File: config.mk
export PLATFORM = asap7
export DESIGN_NAME = fpmac_arb
export DESIGN_NICKNAME = d
export VERILOG_FILES = /design/src/rtl/fpmac_arb.sv
export SDC_FILE = /design/constraint.sdc
export NUM_CORES = 1
export LEC_CHECK = 0
export BUFFER_PORTS_ARGS = -buffer_cell BUFx2_ASAP7_75t_R
export CAP_MARGIN = 25
export CELL_PAD_IN_SITES_DETAIL_PLACEMENT = 1
export CELL_PAD_IN_SITES_GLOBAL_PLACEMENT = 1
export CORE_MARGIN = 2.5
export CORE_UTILIZATION = 33
export CORNER = BC
export CTS_CLUSTER_SIZE = 14
export DETAILED_ROUTE_END_ITERATION = 8
export PLACE_DENSITY_LB_ADDON = 0.2
export SLEW_MARGIN = 20
export SYNTH_ARGS = -nofsm -noshare
export SYNTH_HDL_FRONTEND = slang
export SYNTH_SLANG_ARGS = --single-unit
File: constraint.sdc
# times in ps, capacitances in fF
create_clock -name CLK -period 215 [get_ports CLK]
set_input_delay 0 -clock CLK [delete_from_list [all_inputs] [get_ports CLK]]
set_output_delay 0 -clock CLK [all_outputs]
set_load 2 [all_outputs]
File: src/rtl/fpmac_arb.sv
// Two-requester arbiter in front of a LAT-deep fpmac pipeline: registers the granted
// operands, tracks each issue's owner through a tag shift register, and returns results to that owner.
module fpmac_arb #(
  parameter int LAT = 11
) (
  input  logic        CLK,
  input  logic        RST,
  input  logic        cfg_fixed_pri,
  input  logic        req0_valid,
  input  logic [15:0] req0_in,
  input  logic [15:0] req0_weight,
  input  logic [15:0] req0_acc,
  output logic        req0_ready,
  input  logic        req1_valid,
  input  logic [15:0] req1_in,
  input  logic [15:0] req1_weight,
  input  logic [15:0] req1_acc,
  output logic        req1_ready,
  output logic [15:0] mac_in,
  output logic [15:0] mac_weight,
  output logic [15:0] mac_acc,
  input  logic [15:0] mac_out,
  input  logic        mac_overflow,
  output logic        rsp0_valid,
  output logic [15:0] rsp0_data,
  output logic        rsp0_ovf,
  output logic        rsp1_valid,
  output logic [15:0] rsp1_data,
  output logic        rsp1_ovf,
  output logic [3:0]  outstanding
);

  logic           last_grant;
  logic [LAT:0]   tag_vld;
  logic [LAT:0]   tag_id;
  logic           issue;
  logic           issue_id;
  logic           retire;

  // Requester 0 wins a tie when fixed priority is on or requester 1 was granted last.
  always_comb begin
    req0_ready = RST && req0_valid && (!req1_valid || cfg_fixed_pri || last_grant);
    req1_ready = RST && req1_valid && !req0_ready;
  end

  assign issue    = req0_ready || req1_ready;
  assign issue_id = req1_ready;
  assign retire   = tag_vld[LAT];

  // Stage k of the tag pipe lines up with the fpmac result of an issue k+1 cycles earlier.
  always_ff @(posedge CLK) begin
    if (!RST) begin
      last_grant  <= 1'b1;
      tag_vld     <= '0;
      tag_id      <= '0;
      mac_in      <= 16'h0000;
      mac_weight  <= 16'h0000;
      mac_acc     <= 16'h0000;
      outstanding <= 4'd0;
    end else begin
      if (issue) begin
        last_grant <= issue_id;
      end
      tag_vld <= {tag_vld[LAT-1:0], issue};
      tag_id  <= {tag_id[LAT-1:0], issue_id};
      if (req1_ready) begin
        mac_in     <= req1_in;
        mac_weight <= req1_weight;
        mac_acc    <= req1_acc;
      end else if (req0_ready) begin
        mac_in     <= req0_in;
        mac_weight <= req0_weight;
        mac_acc    <= req0_acc;
      end else begin
        mac_in     <= 16'h0000;
        mac_weight <= 16'h0000;
        mac_acc    <= 16'h0000;
      end
      case ({issue, retire})
        2'b10:   outstanding <= outstanding + 4'd1;
        2'b01:   outstanding <= outstanding - 4'd1;
        default: outstanding <= outstanding;
      endcase
    end
  end

  always_comb begin
    rsp0_valid = retire && !tag_id[LAT];
    rsp1_valid = retire &&  tag_id[LAT];
    rsp0_data  = rsp0_valid ? mac_out : 16'h0000;
    rsp1_data  = rsp1_valid ? mac_out : 16'h0000;
    rsp0_ovf   = rsp0_valid && mac_overflow;
    rsp1_ovf   = rsp1_valid && mac_overflow;
  end

endmodule

==> qor.csv, run 1 <==
metric,value,unit
status,"complete, but fails checks",
violations,"hold timing, setup timing",
die-area,269,µm²
cts_buffers,9,
final_layout_size_suffix_gt1_share,76.2,%
ys_ff_latch,77,
min_period,221,ps
clkTransAtPathRegs,21,ps
p_int,0.970,mW
coreArea,126,µm²
power_frac_seq,44.5,%
dp.cells,583,
yosys.area.top_type_share,52.4,%
cts_root_buffer,BUFx4,
startpoint,last_grant,
synth-seq-area-share,52.4,%
cts_setup_buffers,0,
fillers,1121,
vias,5075,
max_cap_violations,0,
hold_class,primary input to flop,
final_cell_mix,"BUFx2, DFFHQNx1, INVx1",
yosys_warnings,1,
wl_m2,663,µm
grt_remaining_overflow,0,
wl_m3,1.10,mm
endpoint_kind,output pin,
final_common_cell,BUFx2,
clock_sinks,77,
setup_viol,1,
final_cell_area,80.3,µm²
io_pins,208,
first_iter_violations,73,
synth_area,42.9,µm²
synth_cell_types,22,
timing.fmax,4520,MHz
clock_skew,3.58,ps
path_cells,"INVx2, OR3x1, AND3x4, BUFx10, BUFx2",
r2r_start,last_grant,
max-slew-margin-rel,73.4,%
final_cells,862,
clk_path_buf_depth,2,
cp.arrival,221,ps
tns,-6.40,ps
synth_area_leaders,"DFFHQNx1, AO22x2, AND2x2",
setup_ws,-6.40,ps
ir_worst_vdd,4.66,mV
dp_hpwl,1.23,mm
grt_usage,7.52,%
grt_pass1_wl,2.44,mm
post-route-period-util,103,%
pwr-share-clk,32.6,%
p_per_area,16300,nW/µm²
cp.required,215,ps
grt_pass1_vias,4322,
hold_viol_final,12,
place_area,58.9,µm²
place.gp.congestion,0.523,
htree_levels,3,
antenna_cells,0,
startpoint_type,flop,
drt-total-wl,2.35,mm
drc,0,
slew_violations,0,
total_power,1.31,mW
cts_tree,built,
hold_start,req1_in[6],
initial_utilization,34.1,%
grt_max_degree,35,
ant_nets,0,
crit_type,flop to output pin,
synth_fp_nets,425,
slowest_delay,45,ps
rows,41,
port-buffer-count,207,
pwr-share-comb,23.0,%
critPathMaxFanout,34,
area_growth_syn_to_layout,87.3,%
die_h,16.4,µm
insertion_delay,48,ps
drt-pass1-iter-count,4,
synth_top_area_cell,DFFHQNx1,
dieWidth,16.4,µm
worst_pin_slew,85.1,ps
whs,-23.4,ps
via_per_inst,5.89,
p_leak,49.1,nW
syn_inst,306,
p_sw_share,25.8,%
slowest_stage,DFFHQNx1,
p_sw,0.337,mW
m4_length,369,µm
nets,895,
postSynthAreaPerCell,0.140,µm²
wl_per_cell,2.73,µm
## through the flow
stage          util [%]  setup slack, ps
3_5_place_dp       46.9             45.5
6_report           63.9            -6.40
5_1_grt            63.9            -6.90
2_1_floorplan         -             58.9
4_1_cts            55.5             4.44
3_3_place_gp       46.9             46.4
## registers in the layout (all words and copies together) (netlist names)
register / cells
last_grant: 1
mac_weight: 16
mac_in: 16
mac_acc: 16
tag_id: 12
tag_vld: 12
outstanding: 4
## worst paths after layout
path,end,slack [ps],cells past startpoint
worst max-delay path,req0_ready,-6,5
worst max register to register,mac_weight[7],11,7
worst min register to register,tag_vld[3],41,2
worst min-delay path,mac_in[6],-23,3
## synth_stat cells, drive strengths merged
cell,instances
INV,78
DFFHQN,77
AO22,48
AND2,42
AND3,23
BUF,18
NOR2,4
OR3,4
AND5,2
OAI21,2
XNOR2,2
AOI21,1
FA,1
NAND2,1
OA211,1
OA21,1
OR2,1
## critical path, delay by kind of cell, from the launching register on
kind          cells  cell delay [ps]
simple gates      2               51
buf+inv           3               61
flops             1               45
## power groups by stage
stage                     Sequential [mW]  Combinational [mW]  Clock, mW
after floorplan                     0.597              0.0885          0
after global placement              0.597               0.169          0
after detailed placement            0.598               0.171          0
after CTS                           0.579               0.222      0.411
after global routing                0.581               0.311      0.435
final                               0.581               0.300      0.425
## per-layer routing
layer / vias up / share of wire [%] / track usage, %
M1: 1897 / - / -
M3: 436 / 47 / 13.9
M5: 0 / 9.4 / 5.80
M6: 0 / 0 / 0
M4: 136 / 16 / 7.29
M7: - / 0 / 0
M2: 2606 / 28 / 10.8
## timing repair
action | 4_1_cts | 5_1_grt
hold buffers | 120 | 144
resized for setup | 0 | 2
endpoints found under the hold margin | 60 | 60
setup endpoints to repair | 0 | 1
## cells by family after synthesis
kind of cell    share of synthesized area, %
xor+xnor                               0.749
flops                                   52.4
compound gates                          17.7
fa+ha+maj                              0.476
simple gates                            16.0
buf+inv                                 12.8
## cell type report
cell class | instances | area [µm²] | share of cell area, %
Timing Repair Buffer | 477 | 35.0 | 43.6
Clock buffer | 14 | 1.85 | 2.31
Tap cell | 82 | 2.39 | 2.98
Clock inverter | 1 | 0.102 | 0.127
Inverter | 78 | 3.47 | 4.32
Multi-Input combinational cell | 133 | 15.0 | 18.7
Sequential cell | 77 | 22.5 | 28.0
No activity file was read; power rests on OpenSTA's default activity.
==> run 2: changes to the inputs <==
Settings changed: CELL_PAD_IN_SITES_DETAIL_PLACEMENT 1 to not set, CELL_PAD_IN_SITES_GLOBAL_PLACEMENT 1 to not set, CORE_UTILIZATION 33 to 40, MAX_ROUTING_LAYER set to M5.
==> run 2 against run 1 <==
Net effect:
- the run ends with hold timing unresolved
- die area shrank 12%
- flip-flop and latch count did not move
- worst setup slack improved by 11 ps
- critical path depth stayed put
- global-route usage is 2.1 points higher
- cell count decreased by 0.93%
- largest cell class unchanged
- highest routed layer unchanged
==> qor.csv, run 2 (same netlist as run 1, synthesis figures left out) <==
metric,value,unit
status,"complete, but fails checks",
violations,hold timing,
grt_usage,9.62,%
min_period,210,ps
clock_sinks,77,
rr_endpoint,mac_weight[7],
setup_viol,0,
hold_start,req1_acc[0],
final_cell_mix,"BUFx2, DFFHQNx1, INVx1",
post-route-period-util,97.8,%
die_h,15.4,µm
drt-total-wl,1.91,mm
dp_hpwl,1.14,mm
pwr-share-clk,36.5,%
nets,894,
hold-path-cell-count,3,
hold_viol_final,37,
whs,-26.2,ps
ir_worst_vdd,7.65,mV
p_sw,0.338,mW
fillers,385,
ant_nets,0,
initial_utilization,41.8,%
slew_violations,0,
wl_m3,908,µm
cts_buffers,9,
dieWidth,15.4,µm
final_common_cell,BUFx2,
grt_remaining_overflow,0,
wl_per_cell,2.23,µm
p_sw_share,24.6,%
r2r_slack,22,ps
cts_root_buffer,BUFx2,
grt_max_degree,42,
top_regs,"mac_acc (16), mac_in (16), mac_weight (16)",
io_pins,208,
wl_m2,499,µm
cp.required,215,ps
drc,0,
place.gp.congestion,0.557,
first_iter_violations,94,
final-seq-area,22.5,µm²
endpoint_kind,output pin,
coreArea,102,µm²
m4_length,309,µm
grt_pass1_wl,2.10,mm
hold_class,primary input to flop,
cts_tree,built,
p_int,1.03,mW
max-slew-margin-rel,74.4,%
worst_pin_slew,82.0,ps
port-buffer-count,207,
holdPathEnd,mac_acc[0],
tns,0,ps
max_cap_violations,0,
antenna_cells,0,
p_leak,49.6,nW
clk_path_buf_depth,2,
area_growth_syn_to_layout,87.9,%
critPathMaxFanout,41,
multi_input_area,15.0,µm²
final_cell_area,80.5,µm²
routed.top_layer,M5,
r2r_start,last_grant,
timing.fmax,4760,MHz
cp.arrival,210,ps
power_frac_seq,42.2,%
pwr-share-comb,21.3,%
clkTransAtPathRegs,33,ps
drt-pass1-iter-count,4,
startpoint_type,flop,
clock_skew,4.43,ps
p_per_area,17000,nW/µm²
htree_levels,3,
crit_type,flop to output pin,
rows,37,
final_layout_size_suffix_gt1_share,76.2,%
grt_pass1_vias,3967,
die-area,236,µm²
ff2ff_path_depth,7,
via_per_inst,5.69,
place_area,58.7,µm²
vias,4856,
insertion_delay,50,ps
run 2: cell types whose count changed in the layout (fill, tap and decap cells not counted), sizes merged:
cell | before | now
INV | 79 | 81
BUF | 491 | 489
run 2: through the flow:
step / power, mW / setup slack [ps] / instances / utilization, %
global placement: 0.766 / 49.2 / 574 / 57.2
floorplan: 0.685 / 58.9 / 306 / -
detailed placement: 0.767 / 48.2 / 574 / 57.2
finish: 1.37 / 4.80 / 854 / 78.5
CTS: 1.30 / 8.16 / 710 / 68.2
global route: 1.40 / -0.548 / 854 / 78.5
run 2: worst max-delay path, stage by stage, from the launching register on:
cell	delay, ps
DFFHQNx1	45
INVx2	10
OR3x1	12
AND3x2	34
BUFx6f	28
BUFx2	23
run 2: area by class of cell:
class,count,area share (%)
multi-input combinational,133,18.7
clock buffer,13,2.74
timing repair buffer,476,43.3
tap,74,2.68
clock inverter,3,0.362
inverter,78,4.31
sequential,77,27.9
run 2: routing by layer:
layer  track usage, %  vias up
M6                  -        0
M5               4.89        0
M3               14.5      404
M1                  -     1896
M7                  -        -
M2               9.79     2411
M4               7.67      145
run 2: power groups by stage:
stage / clock [mW] / combinational [mW] / sequential (mW)
floorplan: 0 / 0.0885 / 0.597
global placement: 0 / 0.168 / 0.597
detailed placement: 0 / 0.170 / 0.598
CTS: 0.500 / 0.221 / 0.577
global route: 0.515 / 0.304 / 0.580
finish: 0.501 / 0.293 / 0.579
run 2: worst max-delay path by stage:
| stage | end | from | cells past startpoint |
|---|---|---|---|
| finish | req0_ready | last_grant | 5 |
| global route | req0_ready | last_grant | 5 |
| CTS | req1_ready | last_grant | 5 |
| detailed placement | mac_weight[15] | last_grant | 5 |
| global placement | mac_acc[10] | last_grant | 5 |
| floorplan | outstanding[2] | tag_vld[11] | 6 |
run 2: timing repair:
| item | 4_1_cts | 5_1_grt |
|---|---|---|
| endpoints found under the setup margin | 0 | 1 |
| hold buffers | 120 | 144 |
| gates resized for setup | 0 | 1 |
| setup buffers | 0 | 0 |
| hold endpoints to repair | 76 | 76 |
==> run 3: changes to the inputs <==
Settings changed: CAP_MARGIN 25 to not set, CELL_PAD_IN_SITES_DETAIL_PLACEMENT set to 0, CELL_PAD_IN_SITES_GLOBAL_PLACEMENT set to 1, CORE_UTILIZATION 40 to 33.
==> run 3 against run 2 <==
Net effect:
- the flow still finishes with violations (hold timing)
- worst setup slack better by 3.8 ps
- worst hold slack better by 3.2 ps
- fmax is 1.8% higher
- cell count up 0.94%
- sequential share of layout area up 0.13 points
- non-clock buffer count grew 1
- clock-buffer cell count stayed put
- via count fell by 5.2%
- flip-flop and latch count stayed put
- cell area down 0.45%
==> qor.csv, run 3 (same netlist as run 1, synthesis figures left out) <==
metric,value,unit
status,"complete, but fails checks",
violations,hold timing,
htree_levels,3,
grt_max_degree,35,
clock_skew,2.51,ps
grt_pass1_wl,2.05,mm
p_per_area,15500,nW/µm²
critPathMaxFanout,34,
hold_viol_final,21,
coreArea,126,µm²
startpoint,last_grant,
area_growth_syn_to_layout,87.0,%
place_area,58.9,µm²
hold-path-cell-count,3,
wl_per_cell,1.95,µm
total_power,1.24,mW
final-seq-area,22.5,µm²
setup_viol,0,
slew_violations,0,
via_per_inst,5.34,
die-area,269,µm²
grt_usage,8.22,%
die_h,16.4,µm
holdPathEnd,mac_in[4],
initial_utilization,34.1,%
r2r_slack,19,ps
cts_setup_buffers,0,
post-route-period-util,96.0,%
r2r_start,last_grant,
tns,0,ps
crit_type,flop to output pin,
setup_ws,8.56,ps
fillers,626,
ff2ff_path_depth,7,
rr_endpoint,mac_in[1],
hold_class,primary input to flop,
postLayoutCoreUtil,63.8,%
multi_input_area,15.0,µm²
cp.required,215,ps
final_cell_area,80.1,µm²
vias,4602,
insertion_delay,46,ps
drt-pass1-iter-count,4,
dp.cells,583,
min_period,206,ps
top_regs,"mac_acc (16), mac_in (16), mac_weight (16)",
grt_remaining_overflow,0,
place.gp.congestion,0.559,
cts_tree,built,
max_cap_violations,0,
startpoint_type,flop,
drc,0,
ir_worst_vdd,5.59,mV
dpl_worst_slack,45.7,ps
drt-total-wl,1.68,mm
first_iter_violations,52,
cts_buffers,9,
hold_start,req1_in[4],
final_layout_size_suffix_gt1_share,76.2,%
rsz0062_at_grt,no,
port-buffer-count,207,
final_cell_mix,"BUFx2, DFFHQNx1, INVx1",
rows,41,
clk_path_buf_depth,2,
whs,-23.0,ps
grt_pass1_vias,3917,
clkTransAtPathRegs,18,ps
dp_hpwl,1.14,mm
timing.fmax,4840,MHz
nets,895,
max-slew-margin-rel,74.6,%
endpoint_kind,output pin,
cts_root_buffer,BUFx4,
clock_sinks,77,
p_leak,48.9,nW
worst_pin_slew,81.2,ps
io_pins,208,
cp.arrival,206,ps
antenna_cells,0,
final_cells,862,
dieWidth,16.4,µm
ant_nets,0,
final_common_cell,BUFx2,
run 3: changes by cell type in the layout (fill, tap and decap cells not counted), sizes merged:
cell and change:
BUF +1, INV -1
run 3: how the worst max path moves through the flow:
stage	depth (start not counted)	slack [ps]	endpoint
floorplan	6	59	outstanding[2]
global placement	5	46	mac_in[15]
detailed placement	5	46	mac_acc[10]
CTS	5	5	req0_ready
global route	5	5	req0_ready
finish	5	9	req0_ready
run 3: area by class of cell:
cell class,count,area share [%]
timing repair buffer,477,43.7
sequential,77,28.0
multi-input combinational,133,18.8
inverter,78,4.33
tap,82,2.98
clock buffer,13,1.97
clock inverter,2,0.218
run 3: where the power goes:
group / total (mW) / switching (mW) / internal [mW]
Sequential: 0.579 / 0.00918 / 0.569
Clock: 0.374 / 0.189 / 0.186
Combinational: 0.288 / 0.106 / 0.182
Total: 1.24 / 0.304 / 0.937
run 3: timing repair:
item | CTS | global route
hold buffers | 120 | 144
endpoints found under the setup margin | 0 | 1
hold endpoints to repair | 60 | 60
gates resized for setup | 0 | 3
run 3: worst max-delay path, cell delays in order (launching register included):
cell and delay, ps:
DFFHQNx1 43, INVx2 8, OR3x1 21, AND3x4 29, BUFx12f 21, BUFx2 24
run 3: metal layers:
| layer | track usage, % | up-vias | wire [µm] |
|---|---|---|---|
| M7 | - | - | 0 |
| M6 | - | 0 | 0 |
| M5 | 5.07 | 0 | 178 |
| M4 | 7.11 | 119 | 291 |
| M3 | 10.9 | 315 | 757 |
| M2 | 8.82 | 2271 | 457 |
| M1 | - | 1897 | - |
